**src/rtl/core_pkg.sv**
```systemverilog
// Shared RV32I core definitions: writeback select encodings, load funct3 codes,
// writeback FSM state type and the load alignment rule.
package core_pkg;

  localparam int XLEN = 32;

  localparam logic [1:0] WB_ALU  = 2'd0;
  localparam logic [1:0] WB_MEM  = 2'd1;
  localparam logic [1:0] WB_PC4  = 2'd2;
  localparam logic [1:0] WB_NONE = 2'd3;

  localparam logic [2:0] F3_LB  = 3'b000;
  localparam logic [2:0] F3_LH  = 3'b001;
  localparam logic [2:0] F3_LW  = 3'b010;
  localparam logic [2:0] F3_LBU = 3'b100;
  localparam logic [2:0] F3_LHU = 3'b101;

  typedef logic [1:0] wb_state_t;

  localparam wb_state_t ST_IDLE  = 2'd0;
  localparam wb_state_t ST_REQ   = 2'd1;
  localparam wb_state_t ST_WAIT  = 2'd2;
  localparam wb_state_t ST_WRITE = 2'd3;

  // Byte loads and unknown funct3 codes (full-word writes) are never misaligned.
  function automatic logic load_misaligned(input logic [2:0] f3, input logic [1:0] addr);
    case (f3)
      F3_LH, F3_LHU: return addr[0];
      F3_LW:         return addr != 2'b00;
      default:       return 1'b0;
    endcase
  endfunction

endpackage

```
**src/rtl/writeback_unit_load_extend.sv**
```systemverilog
// load_extend: combinational byte/half lane select with sign or zero extension.
// Shared by the writeback unit and the LSU.
module load_extend #(
  parameter int XLEN = core_pkg::XLEN
) (
  input  logic [2:0]      funct3,
  input  logic [1:0]      addr,
  input  logic [XLEN-1:0] word,
  output logic [XLEN-1:0] value
);
  import core_pkg::*;

  logic [7:0]  byte_lane;
  logic [15:0] half_lane;

  always_comb begin
    byte_lane = word[{addr, 3'b000} +: 8];
    half_lane = addr[1] ? word[31:16] : word[15:0];
    case (funct3)
      F3_LB:   value = {{(XLEN-8){byte_lane[7]}}, byte_lane};
      F3_LBU:  value = {{(XLEN-8){1'b0}}, byte_lane};
      F3_LH:   value = {{(XLEN-16){half_lane[15]}}, half_lane};
      F3_LHU:  value = {{(XLEN-16){1'b0}}, half_lane};
      default: value = word;
    endcase
  end

endmodule

```
**src/rtl/writeback_unit.sv**
```systemverilog
// writeback_unit: register-file write controller (ALU / PC+4 / memory load).
// Optional memory wait timeout enabled by defining WB_MEM_TIMEOUT_EN.
module writeback_unit #(
  parameter int XLEN = core_pkg::XLEN
`ifdef WB_MEM_TIMEOUT_EN
  , parameter int TIMEOUT_CYCLES = 255
`endif
) (
  input  logic            clk,
  input  logic            rst,
  input  logic            in_valid,
  output logic            in_ready,
  input  logic [1:0]      wb_sel,
  input  logic [2:0]      funct3,
  input  logic [4:0]      rd,
  input  logic [XLEN-1:0] alu_result,
  input  logic [XLEN-1:0] pc_plus4,
  output logic            mem_req,
  input  logic            mem_gnt,
  output logic [XLEN-1:0] mem_addr,
  input  logic            mem_rvalid,
  input  logic [XLEN-1:0] mem_rdata,
  output logic            reg_write,
  output logic [4:0]      rd_out,
  output logic [XLEN-1:0] write_data,
`ifdef WB_MEM_TIMEOUT_EN
  output logic            mem_timeout,
`endif
  output logic            misaligned
);
  import core_pkg::*;

  wb_state_t       state;
  logic            ready_q;
  logic            mis_q;
  logic [2:0]      f3_q;
  logic [4:0]      rd_q;
  logic [XLEN-1:0] addr_q;
  logic [XLEN-1:0] data_q;
  logic [XLEN-1:0] load_value;
  logic            load_done;

  load_extend #(.XLEN(XLEN)) u_load_extend (
    .funct3(f3_q),
    .addr  (addr_q[1:0]),
    .word  (mem_rdata),
    .value (load_value)
  );

  assign load_done = ((state == ST_REQ) && mem_gnt && mem_rvalid) ||
                     ((state == ST_WAIT) && mem_rvalid);

  // ready_q keeps in_ready low for the first cycle out of reset.
  assign in_ready   = ready_q && (state == ST_IDLE);
  assign mem_req    = (state == ST_REQ);
  assign mem_addr   = {addr_q[XLEN-1:2], 2'b00};
  assign reg_write  = (state == ST_WRITE) && (rd_q != 5'd0);
  assign rd_out     = (state == ST_WRITE) ? rd_q : 5'd0;
  assign write_data = (state == ST_WRITE) ? data_q : '0;
  assign misaligned = mis_q;

`ifdef WB_MEM_TIMEOUT_EN
  localparam int CNT_W = ($clog2(TIMEOUT_CYCLES + 1) > 8) ? $clog2(TIMEOUT_CYCLES + 1) : 8;

  logic [CNT_W-1:0] wait_cnt;
  logic             tmo_q;
  logic             timeout_hit;

  assign timeout_hit = ((state == ST_REQ) || (state == ST_WAIT)) && !load_done &&
                       (wait_cnt == CNT_W'(TIMEOUT_CYCLES - 1));
  assign mem_timeout = tmo_q;

  always_ff @(posedge clk) begin
    if (rst) begin
      wait_cnt <= '0;
      tmo_q    <= 1'b0;
    end else begin
      tmo_q <= timeout_hit;
      if (((state == ST_REQ) || (state == ST_WAIT)) && !load_done && !timeout_hit)
        wait_cnt <= wait_cnt + 1'b1;
      else
        wait_cnt <= '0;
    end
  end
`endif

  always_ff @(posedge clk) begin
    if (rst) begin
      state   <= ST_IDLE;
      ready_q <= 1'b0;
      mis_q   <= 1'b0;
      f3_q    <= '0;
      rd_q    <= '0;
      addr_q  <= '0;
      data_q  <= '0;
    end else begin
      ready_q <= 1'b1;
      mis_q   <= 1'b0;
      case (state)
        ST_IDLE: begin
          if (in_valid && ready_q) begin
            f3_q   <= funct3;
            rd_q   <= rd;
            addr_q <= alu_result;
            case (wb_sel)
              WB_ALU: begin
                data_q <= alu_result;
                state  <= ST_WRITE;
              end
              WB_PC4: begin
                data_q <= pc_plus4;
                state  <= ST_WRITE;
              end
              WB_MEM: begin
                if (load_misaligned(funct3, alu_result[1:0])) mis_q <= 1'b1;
                else                                          state <= ST_REQ;
              end
              WB_NONE: ;
            endcase
          end
        end
        ST_REQ: begin
          if (load_done) begin
            data_q <= load_value;
            state  <= ST_WRITE;
          end else if (mem_gnt) begin
            state <= ST_WAIT;
          end
        end
        ST_WAIT: begin
          if (load_done) begin
            data_q <= load_value;
            state  <= ST_WRITE;
          end
        end
        default: state <= ST_IDLE;
      endcase
`ifdef WB_MEM_TIMEOUT_EN
      // A stalled memory abandons the load without touching the register file.
      if (timeout_hit) state <= ST_IDLE;
`endif
    end
  end

endmodule
```
**config.mk**
```make
export PLATFORM = asap7
export DESIGN_NAME = writeback_unit
export DESIGN_NICKNAME = d
export VERILOG_FILES = /design/src/rtl/core_pkg.sv /design/src/rtl/writeback_unit_load_extend.sv /design/src/rtl/writeback_unit.sv
export SDC_FILE = /design/constraint.sdc
export NUM_CORES = 1
export LEC_CHECK = 0
export BUFFER_PORTS_ARGS = -buffer_cell BUFx2_ASAP7_75t_R
export CAP_MARGIN = 20
export CORE_ASPECT_RATIO = 0.7
export CORE_MARGIN = 1.5
export CORE_UTILIZATION = 25
export CORNER = TC
export DETAILED_ROUTE_END_ITERATION = 16
export PLACE_DENSITY_LB_ADDON = 0.3
export RECOVER_POWER = 25
export SLEW_MARGIN = 20
export SYNTH_ARGS = -nofsm -noshare
export SYNTH_HDL_FRONTEND = slang
export SYNTH_SLANG_ARGS = --single-unit
export TNS_END_PERCENT = 100
```
**constraint.sdc**
```tcl
# times in ps, capacitances in fF
create_clock -name clk -period 660 [get_ports clk]
set_input_delay 66 -clock clk [delete_from_list [all_inputs] [get_ports clk]]
set_output_delay 66 -clock clk [all_outputs]
set_load 5 [all_outputs]
```
==> reports/metrics.yaml, run 1 <==
synth:
  ys_types: 31
  syn_inst: 630
  synth_common_cells: "BUFx2 (80), DFFHQNx1 (76), OA211x2 (59)"
  yosysWarnings: 1
  ys_top_cells_by_area: "DFFHQNx1 (30%), OA211x2 (9.3%), BUFx2 (7.9%)"
  seq_area_frac_synth: 0.301
  syn_area_per_cell_um2: 0.117
  syn_area_um2: 73.7
  synth-seq-cells: 76
  yosys.area.top_type: "DFFHQNx1"
  async_flop_share: 0
  ys.flop_type: "DFFHQNx1"
  synth_top_cell_area_share: 0.301
  synth_most_common_cell: "BUFx2"
clock_network:
  cts_buffers: 9
  root_buffer: "BUFx4"
  cts_resized: 0
  cts_setup_buffers: 0
  htree_levels: 3
  cts_sinks: 76
  cts_buffer_depth: 2
  hold_buffers: 0
  worstSkewPairLatency_ps: 67
  cts_tree: "built"
  clk_pin_slew_ps: 30
finish:
  area_growth_pct: 17.1
  multiInputGateArea_um2: 42.9
  regArea_um2: 22.2
  drive_gt1_frac: 0.408
  antenna_cells: 0
  final.fill_count: 1408
  layout.nets: 853
global_routing:
  grt_usage: 0.0724
  grt_pass1_wl_um: 3580
  gr-total-overflow: 0
  grt_pass1_vias: 5691
  grt_max_degree: 60
sta:
  final.setup.tns_ps: 0
  tightest_slew_ps: 390
  clock.fmax_mhz: 2290
  period_share: 0.662
  setup_viol: 0
  finClkSkew_ps: 5.59
  rsz0062_at_grt: "false"
  relSlewSlack: -0.218
  maxSlewViolCount: 60
  finalHoldViolCount: 0
  fin_crit_ps: 437
place:
  hpwl_um: 1970
  gp_congestion: 0.574
  io_buffers: 181
setup_path:
  regToRegSetupSlack_ps: 265
  critPathArrivalTime_ps: 371
  cp_data_required_time_ps: 594
  end_kind: "output pin"
  path_class: "reg -> out"
  cp_slowest_cell: "OR2x2"
  worst-path-max-fanout: 39
  crit_path_max_incr_delay_ps: 116
  crit_chain: "OR2x2 > NOR2x1 > BUFx2"
  cp-start-kind: "flop"
detailed_routing:
  dr.pass1.iters: 4
  dr_total_vias: 6539
  ant_nets: 0
  routed_wl_um: 2530
  drc: 0
  wire_per_inst_um: 2.97
  viasPerCell: 7.68
  drt_iter0_drc: 204
hold_path:
  hp-class: "in -> reg"
floorplan:
  row_count: 52
  dieWidth_um: 23.5
  start_util: 0.256
  die_h_um: 17.4
  io_pins: 184
  coreArea_um2: 287
  dieArea_um2: 408
pwr:
  power_leakage_nw: 73.9
  power_density_mw_per_mm2: 5530
  irDropWorstVdd_uv: 1820
  total_power_mw: 0.477
run:
  maxCapViolations: 0
run_status:
  violations: "slew limit"
  outcome: "finished with violations"
registers in the layout, indices dropped and copies added (netlist names):
register / cells
addr_q: 32
data_q: 32
rd_q: 5
f3_q: 3
state: 2
misaligned: 1
ready_q: 1
final timing paths:
path | start | cells past startpoint | to
worst max-delay path | state[0]$_SDFFE_PP0P_ | 3 | write_data[0]
worst min-delay path | in_valid | 2 | misaligned$_SDFF_PP0_
worst max register to register | addr_q[1]$_SDFFE_PP0P_ | 5 | data_q[16]$_SDFFE_PP0P_
worst min register to register | data_q[28]$_SDFFE_PP0P_ | 2 | data_q[28]$_SDFFE_PP0P_
worst max-delay path: cells and delay by family, from the launching register on:
kind,cells,cell delay (ps)
and+or+nand+nor,2,162
DFF,1,87
buffers and inverters,1,41
cell families after synthesis:
family / after synthesis / share of synthesized area
buffers and inverters: 131 / 0.116
AO/OA/AOI/OAI: 180 / 0.283
flip-flops: 76 / 0.301
other: 1 / 0.000593
AND/OR/NAND/NOR: 242 / 0.300
final cells by class:
class / instances / share of cell area
Tie cell: 2 / 0.00101
Sequential cell: 76 / 0.257
Timing Repair Buffer: 187 / 0.160
Tap cell: 104 / 0.0351
Clock buffer: 12 / 0.0221
Clock inverter: 4 / 0.00473
Multi-Input combinational cell: 422 / 0.497
Inverter: 44 / 0.0223
placed cells by master, fill, tap and decap left out, drive strengths merged:
cell    count
AND4       29
NAND3       1
AND5        1
OA211      59
AOI22       1
OR2         1
OA21       17
INV        48
OR3        46
AO21       49
DFFHQN     76
AND3       28
AOI21       2
OAI21      16
TIELO       2
NOR3        2
AOI211     17
AO22        1
AO32        1
AO221      17
AND2       21
BUF       199
NAND2      58
NOR2       55
report_power, final:
| group | internal (mW) | leakage (nW) | switching (mW) |
|---|---|---|---|
| sequential | 0.165 | 17.0 | 0.0170 |
| clock | 0.0611 | 3.15 | 0.0570 |
| combinational | 0.0781 | 53.8 | 0.0989 |
per-layer routing:
layer / track usage / up-vias / routed length, µm
M7: 0 / - / 0
M6: 0 / 0 / 0
M5: 0.0323 / 0 / 189
M3: 0.106 / 451 / 900
M4: 0.0440 / 140 / 326
M1: - / 2414 / -
M2: 0.179 / 3534 / 1110
per-stage QoR:
stage	util	hold slack, ps	cells	setup slack (ps)	area (µm²)
finish	0.300	18.1	851	223	86.3
CTS	0.300	14.4	851	226	86.3
global placement	0.291	65.2	833	255	83.7
floorplan	-	63.7	631	373	73.7
detailed placement	0.292	65.1	835	249	84.0
global route	0.300	12.3	851	207	86.3
Power figures use the tool's default switching activity.
==> run 2, diff against run 1 <==
==> constraint.sdc (replaced) <==
# times in ps, capacitances in fF
create_clock -name clk -period 370 [get_ports clk]
set_input_delay 37 -clock clk [delete_from_list [all_inputs] [get_ports clk]]
set_output_delay 37 -clock clk [all_outputs]
set_load 5 [all_outputs]
==> run 2 against run 1 <==
The run still ends with slew limit unresolved. Critical path depth grew 1. Sequential share of layout area shrank 0.67 points. Total power increased by 69%. Flip-flop and latch count did not move. Worst setup slack worse by 210 ps. Non-clock buffer count rose by 38. Largest power group is now combinational logic.
==> reports/metrics.yaml, run 2 (synthesized netlist as in run 1, its figures left out) <==
run_status:
  outcome: "finished with violations"
  violations: "slew limit"
pwr:
  internal_power_mw: 0.498  # +64%
  power_density_mw_per_mm2: 9120  # +65%
  pwr-share-comb: 0.404  # +0.033
  power_frac_seq: 0.399  # +0.018
  clkPwrFrac: 0.197  # -0.051
  irDropWorstVdd_uv: 2780  # +53%
  switchingPower_mw: 0.310  # +79%
  power_leakage_nw: 76.3  # +3.3%
  total_power_mw: 0.808  # +69%
  netSwitchingFraction: 0.384  # +0.0214
setup_path:
  regToRegEndpoint: "data_q[15]$_SDFFE_PP0P_"
  end_kind: "output pin"
  cp_slowest_cell: "DFFHQNx1"
  regToRegSetupSlack_ps: 41  # -223 ps
  crit_chain: "OR2x2 > BUFx3 > NOR2x1 > BUFx2"
  path_class: "reg -> out"
  rr_worst_depth: 6  # +1
  cp_data_required_time_ps: 333  # -261 ps
  worst-path-max-fanout: 12  # -69%
  cp-start-kind: "flop"
  crit_path_max_incr_delay_ps: 87  # -29 ps
  timing.rr.start: "state[0]$_SDFFE_PP0P_"
  critPathArrivalTime_ps: 316  # -55 ps
hold_path:
  whs_path_depth: 2  # unchanged
  holdPathEnd: "addr_q[24]$_SDFFE_PP0P_"
  min_from: "alu_result[24]"
  hp-class: "in -> reg"
finish:
  multiInputGateArea_um2: 42.9  # unchanged
  stdcell_area_um2: 88.6  # +2.7%
  final_cells: 889  # +4.5%
  layout_common_cells: "BUFx2 (210), DFFHQNx1 (76), OA211x2 (59), NAND2x1 (58), NOR2x1 (55)"
  reg_top3: "addr_q (32), data_q (32), rd_q (5)"
  area_growth_pct: 20.2
  regArea_um2: 22.2  # unchanged
  drive_gt1_frac: 0.437  # +0.0286
  final_common_cell: "BUFx2"
  final.fill_count: 1437  # +2.1%
  layout.nets: 891  # +4.5%
  antenna_cells: 0  # unchanged
place:
  io_buffers: 181  # unchanged
  place_inst: 844  # +1.1%
  post_dp_cell_area_um2: 84.9  # +1.1%
  gp_congestion: 0.571  # -0.49%
  hpwl_um: 1970  # +0.20%
floorplan:
  dieArea_um2: 408  # unchanged
  coreArea_um2: 287  # unchanged
  dieWidth_um: 23.5  # unchanged
  start_util: 0.256  # unchanged
  die_h_um: 17.4  # unchanged
  io_pins: 184  # unchanged
  row_count: 52  # unchanged
sta:
  period_share: 0.954
  finClkSkew_ps: 4.71  # -0.880 ps
  finalHoldViolCount: 0  # unchanged
  whs_ps: 3.87  # -14.3 ps
  rsz0062_at_grt: "false"
  maxSlewViolCount: 60  # unchanged
  final.setup.tns_ps: 0  # unchanged
  relSlewSlack: -0.229  # -0.0115
  fin_crit_ps: 353
  tightest_slew_ps: 393  # +3.68 ps
  clock.fmax_mhz: 2830
  setup_viol: 0  # unchanged
detailed_routing:
  drt_iter0_drc: 211  # +3.4%
  routed_wl_um: 2520  # -0.36%
  viasPerCell: 7.43  # -3.2%
  dr_total_vias: 6609  # +1.1%
  dr.pass1.iters: 4  # unchanged
  wire_per_inst_um: 2.83  # -4.6%
  ant_nets: 0  # unchanged
  drc: 0  # unchanged
global_routing:
  gr-total-overflow: 0  # unchanged
  grt_pass1_vias: 5749  # +1.0%
  grt_pass1_wl_um: 3590  # +0.39%
  grt_usage: 0.0720  # -0.000439
  grt_max_degree: 60  # unchanged
clock_network:
  hold_buffers: 23  # +23
  cts_resized: 0  # unchanged
  worstSkewPairLatency_ps: 66  # about the same
  cts_setup_buffers: 0  # unchanged
  clk_pin_slew_ps: 28  # -2 ps
  cts_buffers: 9  # unchanged
  htree_levels: 3  # unchanged
  cts_sinks: 76  # unchanged
  root_buffer: "BUFx4"
  cts_tree: "built"
  cts_buffer_depth: 2  # unchanged
run:
  maxCapViolations: 0  # unchanged
==> run 2: changes by cell type in the layout (fill, tap and decap cells not counted) <==
cell,delta
BUFx2,+29
BUFx24,-2
BUFx3,+7
BUFx6f,+2
INVx3,+1
INVx5,+1
==> run 2: power groups by stage <==
stage | combinational, mW | clock, mW | sequential, mW
after floorplan | 0.271 | 0 | 0.328
after global placement | 0.320 | 0 | 0.334
after detailed placement | 0.320 | 0 | 0.333
after CTS | 0.325 | 0.164 | 0.323
after global routing | 0.342 | 0.170 | 0.325
final | 0.326 | 0.159 | 0.323
==> run 2: worst max-delay path, delay by kind of cell, from the launching register on <==
family / cells / cell delay, ps
AND/OR/NAND/NOR: 2 / 80
buffers and inverters: 2 / 78
flip-flops: 1 / 87
==> run 2: final cells by class <==
cell class / instances / area share
inverter: 44 / 0.0217
multi-input combinational: 422 / 0.484
timing repair buffer: 225 / 0.190
clock buffer: 10 / 0.0117
tap: 104 / 0.0342
tie: 2 / 0.000987
clock inverter: 6 / 0.00658
sequential: 76 / 0.250
==> run 2: through the flow <==
stage / setup slack, ps / util
floorplan: 92.9 / -
CTS: 14.0 / 0.307
global placement: 60.3 / 0.295
detailed placement: 59.0 / 0.295
global route: 2.11 / 0.308
finish: 16.9 / 0.308
==> run 2: worst max-delay path by stage <==
stage                     startpoint                 endpoint  slack (ps)
2_1_floorplan  state[1]$_SDFFE_PP0P_  data_q[18]$_SDFFE_PP0P_          93
3_3_place_gp    f3_q[1]$_SDFFE_PP0P_  data_q[14]$_SDFFE_PP0P_          60
3_5_place_dp   state[0]$_SDFFE_PP0P_  data_q[15]$_SDFFE_PP0P_          59
4_1_cts        state[0]$_SDFFE_PP0P_                reg_write          14
5_1_grt        state[0]$_SDFFE_PP0P_                reg_write           2
6_report       state[0]$_SDFFE_PP0P_                reg_write          17
==> run 2: per-layer routing <==
layer,wire [µm],track usage
M2,1080,0.177
M3,912,0.104
M4,345,0.0471
M5,185,0.0302
M6,0,0
M7,0,0
==> run 3, diff against run 2 <==
--- a/config.mk
+++ b/config.mk
@@ -14,6 +14,7 @@
 export DETAILED_ROUTE_END_ITERATION = 16
 export PLACE_DENSITY_LB_ADDON = 0.3
 export RECOVER_POWER = 25
+export SETUP_SLACK_MARGIN = 40.0
 export SLEW_MARGIN = 20
 export SYNTH_ARGS = -nofsm -noshare
 export SYNTH_HDL_FRONTEND = slang
==> run 3 against run 2 <==
Wire length is essentially flat. Hold slack gained 0.28 ps. Sequential share of layout area is essentially flat. Global-route usage is essentially flat. The flow now finishes without violations. Final cell count grew 0.22%. Critical path type is now reg -> reg. Critical endpoint is now data_q[15]$_SDFFE_PP0P_. Clock-buffer cell count is the same.
==> reports/metrics.yaml, run 3 (synthesized netlist as in run 1, its figures left out) <==
run_status:
  outcome: "complete, no violations"
sta:
  whs_ps: 4.15  # +0.281 ps
  maxSlewViolCount: 0  # -100%
  final.setup.tns_ps: 0  # unchanged
  relSlewSlack: 0.312  # +0.542
  fin_crit_ps: 326  # -27.3 ps
  setup_viol: 0  # unchanged
  tightest_slew_ps: 220  # -173 ps
  finClkSkew_ps: 4.86  # +0.154 ps
  period_share: 0.881  # -0.0737
  rsz0062_at_grt: "false"
  finalWorstSetupSlack_ps: 44.1  # +27.3 ps
  finalHoldViolCount: 0  # unchanged
  clock.fmax_mhz: 3070  # +8.4%
setup_path:
  worst-path-max-fanout: 48  # +36
  cp_slowest_cell: "DFFHQNx2"
  crit_path_max_incr_delay_ps: 62  # -25 ps
  critPathArrivalTime_ps: 390  # +74 ps
  path_class: "reg -> reg"
  cp-start-kind: "flop"
  crit_chain: "BUFx2 > AND2x4 > AND4x2 > OR3x2 > BUFx6f > OA211x2 > OA21x2"
  end_kind: "flop"
  cp_data_required_time_ps: 434  # +101 ps
  startpoint: "state[1]$_SDFFE_PP0P_"
  timing.rr.start: "state[1]$_SDFFE_PP0P_"
detailed_routing:
  dr_total_vias: 6670  # +0.92%
  ant_nets: 0  # unchanged
  routed_wl_um: 2520  # about the same
  drc: 0  # unchanged
  viasPerCell: 7.49  # +0.70%
  dr.pass1.iters: 3  # -1
  drt_iter0_drc: 201  # -4.7%
  wire_per_inst_um: 2.83  # -0.15%
finish:
  antenna_cells: 0  # unchanged
  final_cells: 891  # +0.22%
  reg_top3: "addr_q (32), data_q (32), rd_q (5)"
  final_common_cell: "BUFx2"
  drive_gt1_frac: 0.442  # +0.00524
  layout_common_cells: "BUFx2 (211), DFFHQNx1 (74), OA211x2 (59), NAND2x1 (58), NOR2x1 (55)"
  final_util: 0.309  # +0.000812
  area_growth_pct: 20.5
  stdcell_area_um2: 88.8  # +0.26%
  layout.nets: 893  # +0.22%
floorplan:
  dieWidth_um: 23.5  # unchanged
  io_pins: 184  # unchanged
  die_h_um: 17.4  # unchanged
  dieArea_um2: 408  # unchanged
  row_count: 52  # unchanged
  start_util: 0.256  # unchanged
  coreArea_um2: 287  # unchanged
clock_network:
  worstSkewPairLatency_ps: 66  # about the same
  cts_buffer_depth: 2  # unchanged
  cts_tree: "built"
  root_buffer: "BUFx4"
  htree_levels: 3  # unchanged
  clk_pin_slew_ps: 26  # -2 ps
  cts_sinks: 76  # unchanged
  cts_buffers: 9  # unchanged
global_routing:
  grt_max_degree: 60  # unchanged
  grt_pass1_vias: 5768  # +0.33%
  grt_usage: 0.0720  # about the same
  gr-total-overflow: 0  # unchanged
  grt_pass1_wl_um: 3600  # +0.17%
pwr:
  power_density_mw_per_mm2: 9110  # about the same
  irDropWorstVdd_uv: 2790  # +0.15%
  total_power_mw: 0.810  # +0.21%
  power_leakage_nw: 76.8  # +0.65%
place:
  dp_slack_ps: 59.0  # unchanged
  place_inst: 844  # unchanged
  post_dp_cell_area_um2: 84.9  # unchanged
  gp_congestion: 0.571  # unchanged
  io_buffers: 181  # unchanged
  hpwl_um: 1970  # unchanged
run:
  maxCapViolations: 0  # unchanged
hold_path:
  hp-class: "in -> reg"
  min_from: "alu_result[24]"
==> run 3: cell types whose count changed in the layout (fill, tap and decap cells not counted) <==
cell	previous run	this run
INVx2	0	1
OR2x4	0	1
OR2x2	1	0
BUFx2	210	211
BUFx3	11	12
DFFHQNx2	0	2
DFFHQNx1	76	74
INVx1	44	43
==> run 3: cell type report <==
| cell class | count | area (µm²) |
|---|---|---|
| Tie cell | 2 | 0.0875 |
| Timing Repair Buffer | 227 | 17.0 |
| Tap cell | 104 | 3.03 |
| Clock inverter | 6 | 0.583 |
| Clock buffer | 10 | 1.04 |
| Inverter | 44 | 1.94 |
| Sequential cell | 76 | 22.2 |
| Multi-Input combinational cell | 422 | 43.0 |
| Fill cell | 1439 | 199 |
==> run 3: repair_timing <==
action | 4_1_cts | 5_1_grt
setup buffers | 2 | 0
hold buffers | 23 | 6
gates resized for setup | 3 | 0
endpoints found under the hold margin | 23 | 6
setup endpoints to repair | 28 | 0
==> run 3: path summary, 6_finish.rpt <==
path | to | slack [ps] | cells past startpoint
worst max register to register | data_q[15]$_SDFFE_PP0P_ | 44 | 7
worst max-delay path | data_q[15]$_SDFFE_PP0P_ | 44 | 7
worst min register to register | data_q[18]$_SDFFE_PP0P_ | 64 | 2
worst min-delay path | addr_q[24]$_SDFFE_PP0P_ | 4 | 2
==> run 3: routing by layer <==
metal	share of wire	track usage	wire length [µm]	up-vias
M7	0	0	0	-
M6	0	0	0	0
M5	0.073	0.0302	185	2
M4	0.14	0.0471	344	128
M3	0.36	0.105	916	482
M2	0.43	0.177	1080	3564
M1	-	-	-	2494
==> run 3: report_power, final <==
group	internal (mW)	total [mW]	switching, mW
clock network	0.0583	0.159	0.100
logic	0.146	0.330	0.184
registers	0.294	0.320	0.0260
total	0.499	0.810	0.310
==> run 3: worst max-delay path: cells and delay by family (launching register included) <==
| family | cells | cell delay (ps) |
|---|---|---|
| and+or+nand+nor | 3 | 97 |
| AOI/OAI and AO/OA | 2 | 83 |
| DFF | 1 | 62 |
| buffers and inverters | 2 | 67 |
